This run uses the IHP SG13G2 PDK with a modified .lib file. The gates' delay, capacitance and power values were changed, so the results differ from those of the original IHP SG13G2. The other PDK files (.lef, .gds, wire RC) are unchanged.

==> config.mk <==
export PLATFORM = ihp-sg13g2
export DESIGN_NAME = lcd_rgb_capture
export DESIGN_NICKNAME = d
export VERILOG_FILES = /design/src/rtl/lcd_rgb_capture_pkg.sv /design/src/rtl/lcd_rgb_capture_packer.sv /design/src/rtl/lcd_rgb_capture.sv
export SDC_FILE = /design/constraint.sdc
export NUM_CORES = 1
export LEC_CHECK = 0
export BUFFER_PORTS_ARGS = -buffer_cell sg13g2_buf_2
export CAP_MARGIN = 20
export CORE_MARGIN = 17
export CORE_UTILIZATION = 35
export DETAILED_ROUTE_END_ITERATION = 8
export LIB_FILES = /design/modified/sg13g2_stdcell_typ_1p20V_25C.lib
export MAX_ROUTING_LAYER = Metal4
export SLEW_MARGIN = 10
export SYNTH_ARGS = -nofsm -noshare
export SYNTH_HDL_FRONTEND = slang
export SYNTH_HIERARCHICAL = 1
export SYNTH_SLANG_ARGS = --single-unit
==> constraint.sdc <==
create_clock -name clk -period 7 [get_ports clk]
set_clock_uncertainty 0.1 [all_clocks]
set_input_delay 1.05 -clock clk [delete_from_list [all_inputs] [get_ports clk]]
set_output_delay 1.05 -clock clk [all_outputs]
set_load 0.02 [all_outputs]
==> src/rtl/lcd_rgb_capture_pkg.sv <==
// Shared types and helpers for the LCD RGB capture path: state encoding,
// RGB888 to RGB565 conversion and the padded frame length in FIFO words.
package lcd_rgb_capture_pkg;

    typedef enum logic [1:0] {
        ST_WAIT_INIT = 2'd0,
        ST_WAIT_VS   = 2'd1,
        ST_CAPTURE   = 2'd2,
        ST_PAD       = 2'd3
    } cap_state_e;

    function automatic logic [15:0] rgb888_to_565(input logic [23:0] rgb);
        return {rgb[23:19], rgb[15:10], rgb[7:3]};
    endfunction

    // Words occupied by one frame once rounded up to whole bursts.
    function automatic int frame_words(input int h, input int v, input int ppw, input int burst);
        return ((h * v / ppw + burst - 1) / burst) * burst;
    endfunction

endpackage

==> src/rtl/lcd_rgb_capture_packer.sv <==
// Packs 16-bit pixels into DATA_W-bit words, first pixel in the low lane.
// o_word/o_word_valid are combinational so the caller can register them.
module rgb_pixel_packer #(
    parameter int DATA_W = 64
) (
    input  logic              clk,
    input  logic              rst,
    input  logic              push,
    input  logic              flush,
    input  logic [15:0]       i_pix,
    output logic [DATA_W-1:0] o_word,
    output logic              o_word_valid
);
    localparam int PPW = DATA_W / 16;
    localparam int CW  = (PPW > 1) ? $clog2(PPW) : 1;
    localparam int SW  = (PPW - 1) * 16;

    logic [SW-1:0]     data_q, data_d;
    logic [CW-1:0]     cnt_q, cnt_d;
    logic [DATA_W-1:0] ext;
    logic              last;

    assign ext          = {i_pix, data_q};
    assign last         = (cnt_q == CW'(PPW - 1));
    assign o_word       = ext;
    assign o_word_valid = push && !flush && last;

    // A flush drops any partial word; a pixel pushed alongside it starts the new word.
    always_comb begin
        data_d = data_q;
        cnt_d  = cnt_q;
        if (push) begin
            data_d = ext[DATA_W-1:16];
        end
        if (flush) begin
            cnt_d = push ? CW'(1) : '0;
        end else if (push) begin
            cnt_d = last ? '0 : cnt_q + CW'(1);
        end
    end

    always_ff @(posedge clk or posedge rst) begin
        if (rst) begin
            data_q <= '0;
            cnt_q  <= '0;
        end else begin
            data_q <= data_d;
            cnt_q  <= cnt_d;
        end
    end

endmodule

==> src/rtl/lcd_rgb_capture.sv <==
// Captures an RGB888 LCD stream, converts to RGB565, packs into FIFO words
// and pads every frame with zero words to a whole number of bursts.
module lcd_rgb_capture
    import lcd_rgb_capture_pkg::*;
#(
    parameter int H_DISP    = 800,
    parameter int V_DISP    = 480,
    parameter int DATA_W    = 64,
    parameter int BURST_LEN = 256,
    parameter int VS_POL    = 0
) (
    input  logic              clk,
    input  logic              rst,
    input  logic              i_lcd_de,
    input  logic              i_lcd_hs,
    input  logic              i_lcd_vs,
    input  logic [23:0]       i_lcd_rgb,
    input  logic              i_sdram_init_done,
    output logic              o_wr_en,
    output logic [DATA_W-1:0] o_wr_data,
    output logic              o_wr_load,
    output logic              o_frame_done,
    output logic              o_err_frame,
    output logic [15:0]       o_frame_cnt
);
    localparam int         WCW    = (BURST_LEN > 1) ? $clog2(BURST_LEN) : 1;
    localparam logic       VS_ACT = (VS_POL != 0);
    localparam logic [11:0] H_LEN = 12'(H_DISP);
    localparam logic [11:0] V_LEN = 12'(V_DISP);

    cap_state_e        state_q, state_d;
    logic              vs1_q, vs1_d, vs2_q, vs2_d, de_prev_q, de_prev_d;
    logic [11:0]       pix_cnt_q, pix_cnt_d, line_cnt_q, line_cnt_d;
    logic [WCW-1:0]    word_cnt_q, word_cnt_d;
    logic              frame_err_q, frame_err_d, load_pending_q, load_pending_d;
    logic              wr_en_q, wr_en_d, wr_load_q, wr_load_d, frame_done_q, frame_done_d;
    logic              err_q, err_d;
    logic [DATA_W-1:0] wr_data_q, wr_data_d;
    logic [15:0]       frame_cnt_q, frame_cnt_d;

    logic              fs, de_fall, start_frame, push, finish, word_valid;
    logic [DATA_W-1:0] word;
    logic              unused_hs;

    assign unused_hs   = i_lcd_hs;
    // vs1 is the once-registered vs; a frame starts when it first turns active.
    assign fs          = (vs1_q == VS_ACT) && (vs2_q != VS_ACT);
    assign de_fall     = de_prev_q && !i_lcd_de;
    assign start_frame = i_sdram_init_done && fs && (state_q != ST_WAIT_INIT);
    assign push        = i_sdram_init_done && i_lcd_de &&
                         (start_frame || (state_q == ST_CAPTURE && pix_cnt_q < H_LEN));

    rgb_pixel_packer #(.DATA_W(DATA_W)) u_packer (
        .clk          (clk),
        .rst          (rst),
        .push         (push),
        .flush        (start_frame),
        .i_pix        (rgb888_to_565(i_lcd_rgb)),
        .o_word       (word),
        .o_word_valid (word_valid)
    );

    always_comb begin
        vs1_d          = i_lcd_vs;
        vs2_d          = vs1_q;
        de_prev_d      = i_lcd_de;
        state_d        = state_q;
        pix_cnt_d      = pix_cnt_q;
        line_cnt_d     = line_cnt_q;
        word_cnt_d     = word_cnt_q;
        frame_err_d    = frame_err_q;
        load_pending_d = load_pending_q;
        err_d          = err_q;
        frame_cnt_d    = frame_cnt_q;
        wr_en_d        = 1'b0;
        wr_data_d      = '0;
        wr_load_d      = 1'b0;
        frame_done_d   = 1'b0;
        finish         = 1'b0;
        if (!i_sdram_init_done) begin
            state_d        = ST_WAIT_INIT;
            load_pending_d = 1'b1;
        end else begin
            case (state_q)
                ST_WAIT_INIT: state_d = ST_WAIT_VS;
                ST_WAIT_VS: begin
                    if (fs) wr_load_d = load_pending_q;
                end
                ST_CAPTURE: begin
                    if (fs) begin
                        err_d     = 1'b1;
                        wr_load_d = 1'b1;
                    end else begin
                        if (i_lcd_de) begin
                            pix_cnt_d = pix_cnt_q + 12'd1;
                            if (!push) begin
                                err_d       = 1'b1;
                                frame_err_d = 1'b1;
                            end
                        end
                        if (word_valid) begin
                            wr_en_d    = 1'b1;
                            wr_data_d  = word;
                            word_cnt_d = word_cnt_q + WCW'(1);
                        end
                        if (de_fall) begin
                            if (pix_cnt_q != H_LEN) begin
                                err_d       = 1'b1;
                                frame_err_d = 1'b1;
                            end
                            line_cnt_d = line_cnt_q + 12'd1;
                            pix_cnt_d  = '0;
                            if (line_cnt_q + 12'd1 == V_LEN) begin
                                if (word_cnt_q == '0) finish  = 1'b1;
                                else                  state_d = ST_PAD;
                            end
                        end
                    end
                end
                ST_PAD: begin
                    if (fs) begin
                        err_d     = 1'b1;
                        wr_load_d = 1'b1;
                    end else if (word_cnt_q == '0) begin
                        finish = 1'b1;
                    end else begin
                        wr_en_d    = 1'b1;
                        word_cnt_d = word_cnt_q + WCW'(1);
                    end
                end
                default: state_d = ST_WAIT_INIT;
            endcase
            if (start_frame) begin
                state_d        = ST_CAPTURE;
                pix_cnt_d      = i_lcd_de ? 12'd1 : 12'd0;
                line_cnt_d     = '0;
                word_cnt_d     = '0;
                frame_err_d    = 1'b0;
                load_pending_d = 1'b0;
            end
            // A bad frame still completes, but forces a FIFO reload before the next one.
            if (finish) begin
                state_d      = ST_WAIT_VS;
                frame_done_d = 1'b1;
                if (frame_err_d) load_pending_d = 1'b1;
                else             frame_cnt_d    = frame_cnt_q + 16'd1;
            end
        end
    end

    always_ff @(posedge clk or posedge rst) begin
        if (rst) begin
            state_q        <= ST_WAIT_INIT;
            vs1_q          <= VS_ACT;
            vs2_q          <= VS_ACT;
            de_prev_q      <= 1'b0;
            pix_cnt_q      <= '0;
            line_cnt_q     <= '0;
            word_cnt_q     <= '0;
            frame_err_q    <= 1'b0;
            load_pending_q <= 1'b1;
            err_q          <= 1'b0;
            frame_cnt_q    <= '0;
            wr_en_q        <= 1'b0;
            wr_data_q      <= '0;
            wr_load_q      <= 1'b0;
            frame_done_q   <= 1'b0;
        end else begin
            state_q        <= state_d;
            vs1_q          <= vs1_d;
            vs2_q          <= vs2_d;
            de_prev_q      <= de_prev_d;
            pix_cnt_q      <= pix_cnt_d;
            line_cnt_q     <= line_cnt_d;
            word_cnt_q     <= word_cnt_d;
            frame_err_q    <= frame_err_d;
            load_pending_q <= load_pending_d;
            err_q          <= err_d;
            frame_cnt_q    <= frame_cnt_d;
            wr_en_q        <= wr_en_d;
            wr_data_q      <= wr_data_d;
            wr_load_q      <= wr_load_d;
            frame_done_q   <= frame_done_d;
        end
    end

    assign o_wr_en      = wr_en_q;
    assign o_wr_data    = wr_data_q;
    assign o_wr_load    = wr_load_q;
    assign o_frame_done = frame_done_q;
    assign o_err_frame  = err_q;
    assign o_frame_cnt  = frame_cnt_q;

endmodule

==> ihp-sg13g2_excerpts/config.mk <==
# Excerpt of ihp-sg13g2/config.mk
# The design's config.mk overrides what is set with ?=.
export DONT_USE_CELLS += \
sg13g2_lgcp_1 \
sg13g2_sighold \
sg13g2_slgcp_1 \
sg13g2_dfrbp_2
export IO_PLACER_V ?= Metal2
export IO_PLACER_H ?= Metal3
export CORE_MARGIN ?= 17.5
export PLACE_DENSITY ?= 0.65
export MIN_ROUTING_LAYER    ?= Metal2
export MAX_ROUTING_LAYER    ?= Metal5
==> ihp-sg13g2_excerpts/tech.lef <==
# Excerpt of ihp-sg13g2/lef/sg13g2_tech.lef
LAYER Metal2
  TYPE ROUTING ;
  DIRECTION VERTICAL ;
  PITCH 0.48 ;
  WIDTH 0.20 ;
END Metal2
LAYER Metal3
  TYPE ROUTING ;
  DIRECTION HORIZONTAL ;
  PITCH 0.42 ;
  WIDTH 0.20 ;
END Metal3
LAYER Metal4
  TYPE ROUTING ;
  DIRECTION VERTICAL ;
  PITCH 0.48 ;
  WIDTH 0.20 ;
END Metal4
LAYER Metal5
  TYPE ROUTING ;
  DIRECTION HORIZONTAL ;
  PITCH 0.42 ;
  WIDTH 0.20 ;
END Metal5
# Excerpt of ihp-sg13g2/lef/sg13g2_stdcell.lef
SITE CoreSite
  CLASS CORE ;
  SIZE 0.48 BY 3.78 ;
END CoreSite
==> ihp-sg13g2_excerpts/setRC.tcl <==
# Excerpt of ihp-sg13g2/setRC.tcl
# Resistance in kohm and capacitance in pF, per um of wire. Final timing uses extracted values instead.
set_layer_rc -layer Metal2 -resistance 2.53519E-03 -capacitance 1.69121E-04
set_layer_rc -layer Metal3 -resistance 1.54329E-03 -capacitance 1.82832E-04
set_layer_rc -layer Metal4 -resistance 6.31424E-04 -capacitance 1.66454E-04
set_layer_rc -layer Metal5 -resistance 6.84051E-04 -capacitance 8.57431E-05
set_wire_rc -signal -resistance 2.07259E-03 -capacitance 1.73072E-04
set_wire_rc -clock -resistance 2.48603E-03 -capacitance 1.44812E-04
==> ihp-sg13g2_excerpts/modified/cells.lib <==
/* modified .lib: these are not the original PDK's values */
/* Excerpt of the modified library that the flow read. It holds, for a selection of cell families,
   the type with the most total area after synthesis of run 1. It also covers part of the worst
   setup path after layout of run 1. Some of that path's arcs have their delay table, with only the
   index points near the path's slews and loads. Where several tables fit an arc's edges, the
   slowest sets its delay; tables that set no delay on this path are left out. The other tables are
   samples, cut to their first index points. Everything else is left out. */
/* /design/modified/sg13g2_stdcell_typ_1p20V_25C.lib (modified) */
library (sg13g2_stdcell_typ_1p20V_25C) {
  delay_model : table_lookup;
  capacitive_load_unit (1,pf);
  leakage_power_unit : "1pW";
  time_unit : "1ns";
  voltage_unit : "1V";
  input_threshold_pct_fall : 50;
  input_threshold_pct_rise : 50;
  nom_voltage : 1.2;
  output_threshold_pct_fall : 50;
  output_threshold_pct_rise : 50;
  slew_lower_threshold_pct_fall : 20;
  slew_lower_threshold_pct_rise : 20;
  slew_upper_threshold_pct_fall : 80;
  slew_upper_threshold_pct_rise : 80;
  power_lut_template (POWER_7x7ds1) {
    variable_1 : input_transition_time;
    variable_2 : total_output_net_capacitance;
  }
  lu_table_template (TIMING_DELAY_7x7ds1) {
    variable_1 : input_net_transition;
    variable_2 : total_output_net_capacitance;
  }
  power_lut_template (passive_POWER_7x1ds1) {
    variable_1 : input_transition_time;
  }
  cell (sg13g2_a21oi_1) {
    area : 9.072;
    pin (Y) {
      direction : "output";
      function : "!((A1*A2)+B1)";
      max_capacitance : 0.3;
      timing () {
        related_pin : "A1";
        timing_sense : negative_unate;
        timing_type : combinational;
        cell_rise (TIMING_DELAY_7x7ds1) {
          index_1 ("0.3294, 0.6408");
          index_2 ("0.039, 0.0648");
          values ( \
            "0.518666, 0.724814", \
            "0.643363, 0.869474" \
          );
        }
      }
    }
    pin (A1) {
      direction : "input";
      capacitance : 0.00295364;
    }
    pin (A2) {
      direction : "input";
      capacitance : 0.0029885;
    }
    pin (B1) {
      direction : "input";
      capacitance : 0.00282072;
    }
  }
  cell (sg13g2_a22oi_1) {
    area : 10.8486;
    cell_leakage_power : 77.7644;
    pin (Y) {
      direction : "output";
      function : "!((A1*A2)+(B1*B2))";
      max_capacitance : 0.3;
    }
    pin (A1) {
      direction : "input";
      capacitance : 0.00304154;
    }
    pin (A2) {
      direction : "input";
      capacitance : 0.00303378;
    }
    pin (B1) {
      direction : "input";
      capacitance : 0.00297711;
    }
    pin (B2) {
      direction : "input";
      capacitance : 0.00295508;
    }
  }
  cell (sg13g2_and2_1) {
    area : 9.072;
    cell_leakage_power : 140.362;
    pin (X) {
      direction : "output";
      function : "(A*B)";
      max_capacitance : 0.3;
      timing () {
        related_pin : "B";
        timing_sense : positive_unate;
        timing_type : combinational;
        cell_rise (TIMING_DELAY_7x7ds1) {
          index_1 ("0.3294, 0.6408");
          index_2 ("0.001, 0.0234");
          values ( \
            "0.160927, 0.237949", \
            "0.20464, 0.289785" \
          );
        }
      }
      internal_power () {
        related_pin : "B";
        rise_power (POWER_7x7ds1) {
          index_1 ("0.0186, 0.0966");
          index_2 ("0.001, 0.0234, 0.039");
          values ( \
            "0.0112043, 0.0117813, 0.0117847", \
            "0.0108508, 0.0113673, 0.0115055" \
          );
        }
      }
    }
    pin (A) {
      direction : "input";
      capacitance : 0.00216118;
    }
    pin (B) {
      direction : "input";
      capacitance : 0.0021557;
    }
  }
  cell (sg13g2_buf_16) {
    area : 45.36;
    cell_leakage_power : 928.211;
    pin (X) {
      direction : "output";
      function : "A";
      max_capacitance : 4.8;
      timing () {
        related_pin : "A";
        timing_sense : positive_unate;
        timing_type : combinational;
        cell_rise (TIMING_DELAY_7x7ds1) {
          index_1 ("0.0186, 0.0966");
          index_2 ("0.001, 0.3744");
          values ( \
            "0.0615666, 0.142936", \
            "0.102971, 0.185654" \
          );
        }
      }
    }
    pin (A) {
      direction : "input";
      capacitance : 0.0199484;
    }
  }
  cell (sg13g2_dfrbpq_1) {
    area : 48.9888;
    cell_leakage_power : 311.415;
    pin (Q) {
      direction : "output";
      function : "IQ";
      max_capacitance : 0.3;
      timing () {
        related_pin : "CLK";
        timing_sense : non_unate;
        timing_type : rising_edge;
        cell_rise (TIMING_DELAY_7x7ds1) {
          index_1 ("0.0186, 0.0966");
          index_2 ("0.039, 0.0648");
          values ( \
            "0.492662, 0.62634", \
            "0.563829, 0.696842" \
          );
        }
      }
    }
    pin (CLK) {
      direction : "input";
      capacitance : 0.00243732;
      internal_power () {
        rise_power (passive_POWER_7x1ds1) {
          index_1 ("0.0186, 0.0966, 0.174");
          values ( \
            "0.0117096, 0.0113001, 0.0113281" \
          );
        }
      }
    }
    pin (D) {
      direction : "input";
      capacitance : 0.00124927;
    }
    pin (RESET_B) {
      direction : "input";
      capacitance : 0.00447626;
    }
    ff (IQ,IQN) {
      clear : "RESET_B'";
      clocked_on : "CLK";
      next_state : "D";
    }
  }
  cell (sg13g2_inv_1) {
    area : 5.4432;
    cell_leakage_power : 39.062;
    pin (Y) {
      direction : "output";
      function : "!(A)";
      max_capacitance : 0.3;
      timing () {
        related_pin : "A";
        timing_sense : negative_unate;
        timing_type : combinational;
        cell_rise (TIMING_DELAY_7x7ds1) {
          index_1 ("0.0186, 0.0966");
          index_2 ("0.001, 0.0234");
          values ( \
            "0.0211816, 0.0874438", \
            "0.0410284, 0.1312" \
          );
        }
      }
    }
    pin (A) {
      direction : "input";
      capacitance : 0.00341227;
    }
  }
  cell (sg13g2_mux2_1) {
    area : 18.144;
    cell_leakage_power : 162.584;
    pin (X) {
      direction : "output";
      function : "(!S*A0)+(S*A1)";
      max_capacitance : 0.3;
      timing () {
        related_pin : "A0";
        timing_sense : positive_unate;
        timing_type : combinational;
        cell_rise (TIMING_DELAY_7x7ds1) {
          index_1 ("0.0186, 0.0966");
          index_2 ("0.001, 0.0234, 0.039");
          values ( \
            "0.0769849, 0.1458, 0.189055", \
            "0.111591, 0.18073, 0.22408" \
          );
        }
      }
      internal_power () {
        related_pin : "S";
        rise_power (POWER_7x7ds1) {
          index_1 ("0.0186, 0.0966, 0.174");
          index_2 ("0.001, 0.0234");
          values ( \
            "0.0126167, 0.0131457", \
            "0.0124897, 0.012992", \
            "0.0124464, 0.0128502" \
          );
        }
      }
    }
    pin (A0) {
      direction : "input";
      capacitance : 0.00311422;
    }
    pin (A1) {
      direction : "input";
      capacitance : 0.00323076;
    }
    pin (S) {
      direction : "input";
      capacitance : 0.00565635;
    }
  }
  cell (sg13g2_nand2_1) {
    area : 7.2576;
    cell_leakage_power : 46.31;
    pin (Y) {
      direction : "output";
      function : "!(A*B)";
      max_capacitance : 0.3;
    }
    pin (A) {
      direction : "input";
      capacitance : 0.00282821;
    }
    pin (B) {
      direction : "input";
      capacitance : 0.00291856;
    }
  }
  cell (sg13g2_nand3_1) {
    area : 9.072;
    pin (Y) {
      direction : "output";
      function : "!(A*B*C)";
      max_capacitance : 0.3;
      timing () {
        related_pin : "B";
        timing_sense : negative_unate;
        timing_type : combinational;
        cell_fall (TIMING_DELAY_7x7ds1) {
          index_1 ("0.0186, 0.0966, 0.174");
          index_2 ("0.0234, 0.039");
          values ( \
            "0.279192, 0.416833", \
            "0.330136, 0.468472", \
            "0.376824, 0.517575" \
          );
        }
      }
    }
    pin (A) {
      direction : "input";
      capacitance : 0.00282217;
    }
    pin (B) {
      direction : "input";
      capacitance : 0.0029493;
    }
    pin (C) {
      direction : "input";
      capacitance : 0.00291959;
    }
  }
  cell (sg13g2_nor2_1) {
    area : 7.2576;
    cell_leakage_power : 62.1926;
    pin (Y) {
      direction : "output";
      function : "!(A+B)";
      max_capacitance : 0.3;
    }
    pin (A) {
      direction : "input";
      capacitance : 0.00374004;
    }
    pin (B) {
      direction : "input";
      capacitance : 0.00359044;
    }
  }
  cell (sg13g2_nor2_2) {
    area : 10.8864;
    pin (Y) {
      direction : "output";
      function : "!(A+B)";
      max_capacitance : 0.3;
      timing () {
        related_pin : "B";
        timing_sense : negative_unate;
        timing_type : combinational;
        cell_rise (TIMING_DELAY_7x7ds1) {
          index_1 ("0.174, 0.3294, 0.6408");
          index_2 ("0.001, 0.0234");
          values ( \
            "0.0870044, 0.226258", \
            "0.107509, 0.286996", \
            "0.134431, 0.373128" \
          );
        }
      }
    }
    pin (A) {
      direction : "input";
      capacitance : 0.00713808;
    }
    pin (B) {
      direction : "input";
      capacitance : 0.00689331;
    }
  }
  cell (sg13g2_o21ai_1) {
    area : 9.072;
    cell_leakage_power : 84.8488;
    pin (Y) {
      direction : "output";
      function : "!((A1+A2)*B1)";
      max_capacitance : 0.3;
      timing () {
        related_pin : "A1";
        timing_sense : negative_unate;
        timing_type : combinational;
        cell_rise (TIMING_DELAY_7x7ds1) {
          index_1 ("0.0186, 0.0966, 0.174");
          index_2 ("0.001, 0.0234, 0.039");
          values ( \
            "0.0848887, 0.284006, 0.42035", \
            "0.121092, 0.325161, 0.461863", \
            "0.144633, 0.360382, 0.497585" \
          );
        }
      }
    }
    pin (A1) {
      direction : "input";
      capacitance : 0.00364127;
    }
    pin (A2) {
      direction : "input";
      capacitance : 0.00360785;
    }
    pin (B1) {
      direction : "input";
      capacitance : 0.0034664;
    }
  }
  cell (sg13g2_or2_1) {
    area : 9.072;
    pin (X) {
      direction : "output";
      function : "(A+B)";
      max_capacitance : 0.3;
      timing () {
        related_pin : "B";
        timing_sense : positive_unate;
        timing_type : combinational;
        cell_rise (TIMING_DELAY_7x7ds1) {
          index_1 ("0.0966, 0.174, 0.3294, 0.6408");
          index_2 ("0.001, 0.0234");
          values ( \
            "0.157184, 0.27789", \
            "0.196183, 0.318424", \
            "0.250108, 0.378664", \
            "0.323669, 0.46641" \
          );
        }
      }
    }
    pin (A) {
      direction : "input";
      capacitance : 0.00246875;
    }
    pin (B) {
      direction : "input";
      capacitance : 0.00229712;
    }
  }
  cell (sg13g2_or4_1) {
    area : 14.5152;
    cell_leakage_power : 132.797;
    pin (X) {
      direction : "output";
      function : "(A+B+C+D)";
      max_capacitance : 0.3;
    }
    pin (A) {
      direction : "input";
      capacitance : 0.00258785;
    }
    pin (B) {
      direction : "input";
      capacitance : 0.00249715;
    }
    pin (C) {
      direction : "input";
      capacitance : 0.00246439;
    }
    pin (D) {
      direction : "input";
      capacitance : 0.00238229;
    }
  }
  cell (sg13g2_xnor2_1) {
    area : 14.5152;
    cell_leakage_power : 190.872;
    pin (Y) {
      direction : "output";
      function : "!(A^B)";
      max_capacitance : 0.3;
    }
    pin (A) {
      direction : "input";
      capacitance : 0.00668993;
    }
    pin (B) {
      direction : "input";
      capacitance : 0.00605509;
    }
  }
  cell (sg13g2_xor2_1) {
    area : 14.5152;
    pin (X) {
      direction : "output";
      function : "(A^B)";
      max_capacitance : 0.3;
      timing () {
        related_pin : "B";
        timing_sense : positive_unate;
        timing_type : combinational;
        when : "!A";
        cell_fall (TIMING_DELAY_7x7ds1) {
          index_1 ("0.174, 0.3294");
          index_2 ("0.001, 0.0234");
          values ( \
            "0.202818, 0.299984", \
            "0.248622, 0.35053" \
          );
        }
      }
    }
    pin (A) {
      direction : "input";
      capacitance : 0.00683687;
    }
    pin (B) {
      direction : "input";
      capacitance : 0.00611138;
    }
  }
}
(results with the modified .lib)
# Yosys cells after proc, flatten, opt, wreduce, memory -nomap -nowiden
# Cells that the tools add are included.
op_classes:
  bitwise_logic: 2
  n_addsub: 5
  eq_ne: 17
  n_mux: 70
  n_lt_le_gt_ge: 1
  reduce_logical: 28
ops:
  columns: ["cell", "n"]
  rows:
  - ["64-bit two-way mux", 4]
  - ["12-bit two-way mux", 9]
  - ["8-bit two-way mux", 5]
  - ["1-bit two-way mux", 36]
  - ["12-bit by 1-bit adder with 12-bit output, second input constant", 2]
  - ["2-bit two-way mux", 10]
  - ["16-bit by 1-bit adder with 16-bit output, second input constant", 1]
  - ["8-bit one-hot mux with 2 select lines", 1]
  - ["5-bit by 4-bit inequality test with 1-bit output, second input constant", 3]
  - ["12-bit by 9-bit equality test with 1-bit output, second input constant", 1]
  - ["12-bit by 10-bit < comparator with 1-bit output, second input constant", 1]
  - ["12-bit by 10-bit inequality test with 1-bit output, second input constant", 1]
  - ["2-bit nonzero test", 5]
  - ["1-bit logical AND", 9]
  - ["3-bit inequality test, second input constant", 3]
  - ["8-bit by 1-bit adder with 8-bit output, second input constant", 1]
  - ["8-bit zero test", 1]
  - ["1-bit one-hot mux with 2 select lines", 4]
  - ["4-bit AND reduction", 2]
  - ["2-bit equality test, second input constant", 3]
  - ["3-bit AND reduction", 2]
  - ["6-bit AND reduction", 1]
  - ["3-bit nonzero test", 2]
  - ["5-bit by 1-bit inequality test with 1-bit output, second input constant", 1]
  - ["13 further kinds", 15]
totals:
  out_inout_bits: 84
  elab_cells: 140
  inputBits: 30
  regBits: 173

# Logic depth before layout (Yosys ltp)
# Gate-level depths: netlist of run 1.
depth:
  word_depth: 17
  ltp_mapped: 14
  mapped_depth_nobuf: 12

# By module
# The synthesis of run 1 kept the hierarchy.
by_module_without_submodules:
  columns: ["mod", "cells_per_inst", "area_per_inst_um2", "n_inst", "seq_area_each_um2"]
  rows:
  - ["lcd_rgb_capture", 443, 9173.3, 1, 6025.6]
  - ["rgb_pixel_packer", 129, 3810.2, 1, 2449.4]

# Least setup slack after synthesis of run 1
# OpenSTA, ideal clock, no wires.
synth_timing:
  path_type: "input to register"
  start: "input port i_sdram_init_done"
  end: "register word_cnt_q[7]"
  slack_ns: 3.462
  stages: 13
  arrival_ns: 3.195
  setup_ns: 0.243
  t_required_ns: 6.657
  path_buffers: 3
  cell_sequence: "nand3_1 > buf_4 > a21oi_1 > buf_16 > buf_16 > nand2_2 > nor2_2 > nor2_1 > nor4_1 > and2_1 > nand4_1 > xor2_1 > nor2_1"
synth_between:
  elab_chain_len: 8
  elab_cells_between_ends: 15
  classes_between: "eq/ne (4); mux (1); reduce/logical (10)"
synth_lines:
  columns: ["item", "line_no", "source"]
  rows:
  - ["start, declared", "lcd_rgb_capture.sv:18", "input logic i_sdram_init_done,"]
  - ["1-bit logical AND (2 in a row)", "lcd_rgb_capture.sv:49", "assign start_frame = i_sdram_init_done && fs && (state_q != ST_WAIT_INIT);"]
  - ["1-bit logical OR", "lcd_rgb_capture.sv:51", "(start_frame || (state_q == ST_CAPTURE && pix_cnt_q < H_LEN));"]
  - ["1-bit logical AND (*)", "lcd_rgb_capture.sv:50", "assign push = i_sdram_init_done && i_lcd_de &&"]
  - ["net push", "lcd_rgb_capture.sv:41", "logic fs, de_fall, start_frame, push, finish, word_valid;"]
  - ["1-bit logical AND (*) (2 in a row)", "lcd_rgb_capture_packer.sv:26", "assign o_word_valid = push && !flush && last;"]
  - ["net word_valid", "lcd_rgb_capture.sv:41", null]
  - ["3-bit by 2-bit inequality test with 1-bit output (no line) (*)", null, null]
  - ["6-bit AND reduction (no line) (*)", null, null]
  - ["end signal, assigned", "lcd_rgb_capture.sv:175", "word_cnt_q <= word_cnt_d;"]
  - ["end, declared", "lcd_rgb_capture.sv:34", "logic [WCW-1:0] word_cnt_q, word_cnt_d;"]
# The timed path passes the listed nets; every way through them passes the cells marked *.
# A chain may end at the register's enable or synchronous reset.

# Worst setup path in the final report of run 1
layout_timing:
  start: "register state_q[0]"
  end: "register word_cnt_q[7]"
layout_between:
  elab_chain_len: 8
  elab_cells_between_ends: 18
  classes_between: "eq/ne (6); mux (2); reduce/logical (10)"
layout_lines:
  columns: ["item", "line_no", "source"]
  rows:
  - ["start, declared", "lcd_rgb_capture.sv:31", "cap_state_e state_q, state_d;"]
  - ["start signal, assigned", "lcd_rgb_capture.sv:169", "state_q <= state_d;"]
  - ["2-bit equality test or 2-bit nonzero test (tied branches)", "lcd_rgb_capture.sv:51, lcd_rgb_capture.sv:49", null]
  - ["1-bit logical AND, on equally long branches", "lcd_rgb_capture.sv:51, lcd_rgb_capture.sv:49", null]
  - ["1-bit logical OR (*)", "lcd_rgb_capture.sv:51", null]
  - ["1-bit logical AND (*)", "lcd_rgb_capture.sv:50", null]
  - ["net push", "lcd_rgb_capture.sv:41", null]
  - ["1-bit logical AND (*) (2 in a row)", "lcd_rgb_capture_packer.sv:26", null]
  - ["net word_valid", "lcd_rgb_capture.sv:41", null]
  - ["3-bit by 2-bit inequality test with 1-bit output (no line) (*)", null, null]
  - ["6-bit AND reduction (no line) (*)", null, null]
# Marked as above.

# Use of the excerpt's cells after synthesis of run 1
synth_cells_by_type:
  columns: ["lib_cell", "n", "area_um2"]
  rows:
  - ["dfrbpq_1", 173, 8475.1]
  - ["mux2_1", 51, 925.3]
  - ["and2_1", 76, 689.5]
  - ["xnor2_1", 23, 333.8]
  - ["buf_16", 6, 272.2]
  - ["nor2_1", 37, 268.5]
  - ["nand2_1", 26, 188.7]
  - ["xor2_1", 13, 188.7]
  - ["nand3_1", 19, 172.4]
  - ["o21ai_1", 15, 136.1]
  - ["a22oi_1", 8, 86.8]
  - ["a21oi_1", 9, 81.6]
  - ["inv_1", 14, 76.2]
  - ["or4_1", 2, 29.0]
  - ["or2_1", 3, 27.2]
  - ["nor2_2", 1, 10.9]
  - ["other types (21)", 96, 1021.5]
  - ["all cells", 572, 12983.5]

# Slew, load and delay along the final worst setup path of run 1
# Loads are pin plus wire capacitance. Wire resistance can move a delay away from a plain table lookup.
layout_path_start:
  path_type: "register to register"
  launch_clk_at_ns: 0.4491
layout_path_arcs:
  columns: ["lib_cell", "pins", "edge_in_out", "wire_delay_in_ns", "input_transition_ns", "load_pF", "cell_delay_ns", "t_out_ns"]
  rows:
  - ["dfrbpq_1", "CLK->Q", "rise->rise", 0.0000, 0.0279, 0.0418, 0.5149, 0.9640]
  - ["or2_1", "B->X", "rise->rise", 0.0005, 0.3243, 0.0082, 0.2898, 1.2542]
  - ["nand3_1", "B->Y", "rise->fall", 0.0001, 0.0930, 0.0300, 0.3864, 1.6407]
  - ["a21oi_1", "A1->Y", "fall->rise", 0.0005, 0.3880, 0.0634, 0.7379, 2.3790]
  - ["nand2_2", "A->Y", "rise->fall", 0.0026, 0.7379, 0.0074, 0.2083, 2.5899]
  - ["nor2_2", "B->Y", "fall->rise", 0.0000, 0.1811, 0.0125, 0.1605, 2.7504]
  - ["nor2_1", "B->Y", "rise->fall", 0.0002, 0.1302, 0.0091, 0.1111, 2.8618]
  - ["nor4_1", "C->Y", "fall->rise", 0.0001, 0.1257, 0.0106, 0.3422, 3.2041]
  - ["and2_1", "B->X", "rise->rise", 0.0001, 0.3406, 0.0212, 0.2319, 3.4361]
  - ["nand4_1", "D->Y", "rise->fall", 0.0004, 0.1051, 0.0065, 0.2303, 3.6667]
  - ["xor2_1", "B->X", "fall->fall", 0.0000, 0.1960, 0.0041, 0.2227, 3.8895]
  - ["nor2_1", "B->Y", "fall->rise", 0.0000, 0.1138, 0.0015, 0.0903, 3.9798]
layout_capture:
  arrival_ns: 3.9798
  t_required_ns: 7.1074
  slack_ns: 3.1276

(results with the modified .lib)
==> flow_metrics.tcl, run 1 <==
set metrics [dict create \
    outcome "finished, violations left" \
    violations "max-fanout violations" \
    grt_overflow_total 0 \
    critPathKind "register to register" \
    synth_area_leaders "dfrbpq_1 (65%), mux2_1 (7.1%), and2_1 (5.3%)" \
    clk_latency_ns 0.45 \
    pre_cts_slack_ns 2.716 \
    cts_buffers 49 \
    antenna_left 0 \
    grt_max_degree 17 \
    synth_area_sq_um 12980 \
    cap_violations 0 \
    max_stage_delay_ns 0.74 \
    syn-mean-instance-area_sq_um 22.70 \
    netlist_instances 572 \
    start_util 0.3578 \
    period_needed_ns 3.872 \
    grt_setup_unrepaired "false" \
    maxSlewHeadroom 0.7057 \
    wl_um 20710 \
    drtIter0Drc 178 \
    ir_drop_mv 2.674 \
    worst-path-max-fanout 8 \
    ys.warnings.count 4 \
    syn2layout_area_growth_pct 18.22 \
    p_leak_nw 1084 \
    grt_pass1_wl_um 32930 \
    finalHoldViolations 0 \
    drc 0 \
    setup_viol 0 \
    cts.clk_slew.worst_paths_ns 0.03 \
    metal4WireLength_um 76 \
    dr_wl_metal3_um 9944 \
    num_antenna_cells 0 \
    tightest_slew_ns 0.7379 \
    cts_max_path_buffers 3 \
    critPathArrivalTime_ns 3.98 \
    syn_nets 602 \
    dp_cells 690 \
    finalCoreUtilization 0.4230 \
    layout.nets 771 \
    cts_tree "done" \
    io_buffers 104 \
    cp_cell_sequence "or2_1 > nand3_1 > a21oi_1 > nand2_2 > nor2_2 > nor2_1 > nor4_1 > and2_1 > nand4_1 > xor2_1 > nor2_1" \
    hold_path_class "register to register" \
    vias 4394 \
    slowest_stage "a21oi_1" \
    startpoint_type "register" \
    final_max_slew_viol_count 0 \
    crit_path_end_kind "register" \
    first_pass_iters 4 \
    finalNonFillerCells 752 \
    postCtsHoldBufs 0 \
    core_area_sq_um 36290 \
    die_x_um 226.6 \
    drv_fanout 1 \
    cts_resized 0 \
    cpMostUsedCell "nor2_1" \
    power_per_cell_area_nw_per_um2 202.6 \
    final.setup.tns_ns 0 \
    cts_sinks 173 \
    power.total_w 0.003111 \
    dp_hpwl_um 15280 \
    gp_congestion 0.6878 \
    post_route_cells_drive_above_1_share 0.2181 \
    fin_crit_sh 0.5532 \
    worst_slack_ns 3.128 \
    synth_ff_type "dfrbpq_1" \
    wl_metal2_um 10690 \
    yosysUniqueCellTypes 37 \
    tapCellCount 0 \
    critPathTopFamily "simple AND/OR/NAND/NOR gates" \
    ys_seq_area_frac 0.6528 \
    crit_required_ns 7.11 \
    path_buf_inv 0 \
    wl_per_cell_um 27.53 \
    fmax_ghz 0.2582 \
    num_rows 50 \
    postCtsSetupRepairBufs 0 \
    cts-htree-levels 5 \
    yosys.area.top_type "dfrbpq_1" \
    synth.top_cell.area_share 0.6528 \
    dieArea_sq_um 51350 \
    ys_ff_latch 173 \
    grt_usage 0.07609 \
    dieHeight_um 226.6 \
    detail_route.vias_per_cell 5.843 \
    antenna_found_initial 0 \
    grt_pass1_vias 4863 \
    clockRootBuffer "buf_8" \
    ioPinCount 114 \
]
==> power by group <==
part / internal, W / switching, W
clock: 0.000946 / 0.000319
sequential: 0.00161 / 0.0000658
combinational: 0.000114 / 0.0000524
==> layout make-up <==
cell class	count	area, sq um
clock buffers	62	1598
fillers	2101	20940
inverters	15	83.46
multi-input cells	346	3872
flip-flops and latches	173	8475
repair buffers	156	1321
==> placed cells by master, fill, tap and decap left out, drive strengths merged, types with 13 or more instances in the layout <==
master	count
mux2	51
inv	15
xor2	13
nor2	38
buf	218
o21ai	15
nand3	19
xnor2	23
nand2	29
dfrbpq	173
and2	76
==> worst reg2reg max path: stages (launching register included) <==
cell and delay [ns]:
dfrbpq_1 0.51, or2_1 0.29, nand3_1 0.39, a21oi_1 0.74
nand2_2 0.21, nor2_2 0.16, nor2_1 0.11, nor4_1 0.34
and2_1 0.23, nand4_1 0.23, xor2_1 0.22, nor2_1 0.09
==> routing by layer <==
layer / vias up / track usage / share of wire
Metal5: - / - / 0
Metal4: 0 / 0 / 0.0037
Metal3: 19 / 0.09565 / 0.48
Metal2: 1985 / 0.1272 / 0.52
Metal1: 2390 / - / -
==> worst paths after layout <==
| path | start | to | slack (ns) | cells after the start |
|---|---|---|---|---|
| min reg2reg | u_packer/data_q[11] | o_wr_data[11] | 0.35 | 1 |
| max | state_q[0] | word_cnt_q[7] | 3.13 | 11 |
| max in group asynchronous | rst | load_pending_q | 4.53 | 7 |
| min | u_packer/data_q[11] | o_wr_data[11] | 0.35 | 1 |
| min in group asynchronous | rst | o_wr_data[14] | 0.90 | 2 |
| max reg2reg | state_q[0] | word_cnt_q[7] | 3.13 | 11 |
==> through the flow <==
stage	area (sq um)	hold WS (ns)
6_report	15350	0.3547
5_1_grt	15350	0.2876
4_1_cts	15350	0.3584
3_5_place_dp	13750	0.3496
3_3_place_gp	13750	0.3503
2_1_floorplan	12980	0.3169
==> logic make-up after synthesis <==
family | synth area share
multiplexers | 0.07127
XOR/XNOR | 0.04025
buffers and inverters | 0.04905
AND/OR/NAND/NOR | 0.1572
AO/OA/AOI/OAI | 0.02946
flip-flops | 0.6528
==> registers in the layout, indices dropped and copies added, names as in the netlist, 2 cells and up <==
name / cells
o_frame_cnt: 16
u_packer/cnt_q: 2
u_packer/data_q: 48
o_wr_data: 64
line_cnt_q: 12
state_q: 2
word_cnt_q: 8
pix_cnt_q: 12
==> synthesized netlist by cell type, types with 5 or more instances <==
cell      number
buf_16         6
xor2_1        13
xnor2_1       23
and4_1         6
nand3_1       19
and2_1        76
a21o_1         5
nor3_1         7
mux2_1        51
a22oi_1        8
dfrbpq_1     173
nand2b_1       7
a21oi_1        9
and3_1         7
o21ai_1       15
buf_1         27
nor2_1        37
nand2_1       26
nand4_1       11
inv_1         14
Power figures use the tool's default switching activity.
==> run 2: changes to the inputs <==
--- a/config.mk
+++ b/config.mk
@@ -5,6 +5,7 @@
 export SDC_FILE = /design/constraint.sdc
 export NUM_CORES = 1
 export LEC_CHECK = 0
+export ABC_AREA = 1
 export BUFFER_PORTS_ARGS = -buffer_cell sg13g2_buf_2
 export CAP_MARGIN = 20
 export CORE_MARGIN = 17
==> constraint.sdc (replaced) <==
create_clock -name clk -period 3.7 [get_ports clk]
set_clock_uncertainty 0.1 [all_clocks]
set_input_delay 0.555 -clock clk [delete_from_list [all_inputs] [get_ports clk]]
set_output_delay 0.555 -clock clk [all_outputs]
set_load 0.02 [all_outputs]
(results with the modified .lib)
==> run 2 against run 1 <==
The flow still finishes with violations (max-fanout violations); clock power increased by 89%; first-iteration DRC count increased by 21%; setup slack got worse by 2.6 ns; final cell count increased by 15%; sequential power increased by 90%; die area decreased by 0.51%; register-to-register slack got worse by 2.6 ns; maximum frequency increased by 23%; count of clock-buffer cells in the layout unchanged; cell area increased by 1.4%; largest power group unchanged.
==> flow_metrics.tcl, run 2 <==
set metrics [dict create \
    final_cell_mix "dfrbpq_1 (173), buf_2 (107), nand2_1 (78)" \
    top_usage_layer "Metal2" \
    cts_resized 0 \
    netlist_instances 674 \
    synth_area_sq_um 12910 \
    hold_path_class "input pin to register" \
    cts_sinks 173 \
    io_buffers 104 \
    grt_overflow_total 0 \
    violations "max-fanout violations" \
    num_rows 50 \
    yosysMostFrequentCell "dfrbpq_1" \
    grt_pass1_vias 5177 \
    dieArea_sq_um 51090 \
    yosysUniqueCellTypes 29 \
    grtUsagemetal4 0 \
    cts_max_path_buffers 3 \
    cts.clk_slew.worst_paths_ns 0.03 \
    clockRootBuffer "buf_8" \
    use_metal2 0.1363 \
    synth_area_leaders "dfrbpq_1 (66%), nor2b_1 (4.6%), nand2_1 (4.4%)" \
    num_antenna_cells 0 \
    layout.nets 887 \
    power.total_w 0.006082 \
    grt_max_degree 17 \
    cts-htree-levels 5 \
    start_util 0.3565 \
    drtIter0Drc 215 \
    critPathKind "register to register" \
    largest_reg_flops 64 \
    tightest_slew_ns 0.3979 \
    finalCoreUtilization 0.4299 \
    ioPinCount 114 \
    regToRegSetupSlack_ns 0.56 \
    first_pass_iters 4 \
    syn-mean-instance-area_sq_um 19.15 \
    maxSlewHeadroom 0.8413 \
    cts_buffers 49 \
    drv_fanout 1 \
    finalHoldViolations 0 \
    fillCellCount 2145 \
    fin_crit_sh 0.8475 \
    ys.warnings.count 4 \
    syn_nets 704 \
    period_needed_ns 3.136 \
    fmax_ghz 0.3189 \
    gp_congestion 0.6496 \
    crit_required_ns 3.78 \
    tapCellCount 0 \
    yosys-top-cells-count "dfrbpq_1 (173), nand2_1 (78), inv_1 (71), nor2b_1 (65), nor2_1 (62)" \
    grt_setup_unrepaired "false" \
    antenna_left 0 \
    yosys.area.top_type "dfrbpq_1" \
    p_leak_nw 1059 \
    ys_seq_area_frac 0.6567 \
    post_route_cells_drive_above_1_share 0.1924 \
    dp_cells 806 \
    final_max_slew_viol_count 0 \
    final.setup.tns_ns 0 \
    cap_violations 0 \
    wl_per_cell_um 24.06 \
    outcome "finished, violations left" \
    layout_commonest_cell "dfrbpq_1" \
    setup_viol 0 \
    wl_um 20890 \
    vias 4790 \
    core_area_sq_um 36200 \
    critPathArrivalTime_ns 3.21 \
    power_per_cell_area_nw_per_um2 390.8 \
    antenna_found_initial 0 \
    dieHeight_um 226.0 \
    cts_tree "done" \
    synth_ff_type "dfrbpq_1" \
    grt_usage 0.07773 \
    ys_ff_latch 173 \
    clk_latency_ns 0.45 \
    drc 0 \
    grt_pass1_wl_um 33770 \
    die_x_um 226.0 \
    dp_hpwl_um 15810 \
    gr-usage-metal3 0.09269 \
    detail_route.vias_per_cell 5.518 \
    synth.top_cell.area_share 0.6567 \
    finalNonFillerCells 868 \
    ir_drop_mv 8.093 \
    postCtsHoldBufs 0 \
    worst-path-max-fanout 5 \
    whs_ns 0.1286 \
    crit_path_end_kind "register" \
    startpoint_type "register" \
    postCtsSetupRepairBufs 0 \
    syn2layout_area_growth_pct 20.58 \
]
## run 2: critical path, cell delays in order, from the launching register on
cell and delay (ns):
dfrbpq_1 0.44, nand3_1 0.29, nor2_2 0.19, nand3_1 0.27, nor2_2 0.18, nand2_2 0.15, nor2_2 0.15, nand3_1 0.31
nor3_2 0.31, nand2_2 0.15, xor2_1 0.20, o21ai_1 0.13
## run 2: report_power, final
| group | internal, W | switching [W] |
|---|---|---|
| clock | 0.00179 | 0.000608 |
| combinational | 0.000324 | 0.000158 |
| sequential | 0.00308 | 0.000119 |
## run 2: through the flow
stage / worst slack (ns) / instance area (sq um)
after floorplan: 0.4576 / 12910
after global placement: 0.4704 / 13960
after detailed placement: 0.4785 / 13960
after CTS: 0.5426 / 15560
after global routing: 0.1801 / 15560
final: 0.5644 / 15560
## run 2: final timing paths
path,start,to,depth (start not counted)
worst max-delay path,o_frame_cnt[0],o_frame_cnt[14],11
worst min-delay path,i_lcd_vs,vs1_q,1
max in group asynchronous,rst,u_packer/data_q[1],5
worst min register to register,vs1_q,vs2_q,0
worst max register to register,o_frame_cnt[0],o_frame_cnt[14],11
min in group asynchronous,rst,u_packer/data_q[26],2
## run 2: cells by family (layout without fill, tap and decap cells)
group | count (synthesis) | in the layout | synth area share
AOI/OAI and AO/OA | 91 | 91 | 0.06564
xor gates and xnor gates | 18 | 18 | 0.02024
buffers and inverters | 111 | 305 | 0.06270
DFF | 173 | 173 | 0.6567
muxes | 17 | 17 | 0.02390
and+or+nand+nor | 264 | 264 | 0.1708
## run 2: routing by layer
| layer | routed length [um] | vias to the layer above |
|---|---|---|
| Metal5 | 0 | - |
| Metal4 | 191 | 0 |
| Metal3 | 9433 | 32 |
| Metal2 | 11260 | 2097 |
| Metal1 | - | 2661 |
## run 2: area by class of cell
class,instances,area (sq um),area share
Sequential cell,173,8475,0.5446
Multi-Input combinational cell,390,3622,0.2327
Clock buffer,62,1598,0.1027
Timing Repair Buffer,172,1481,0.09514
Inverter,71,386.5,0.02483
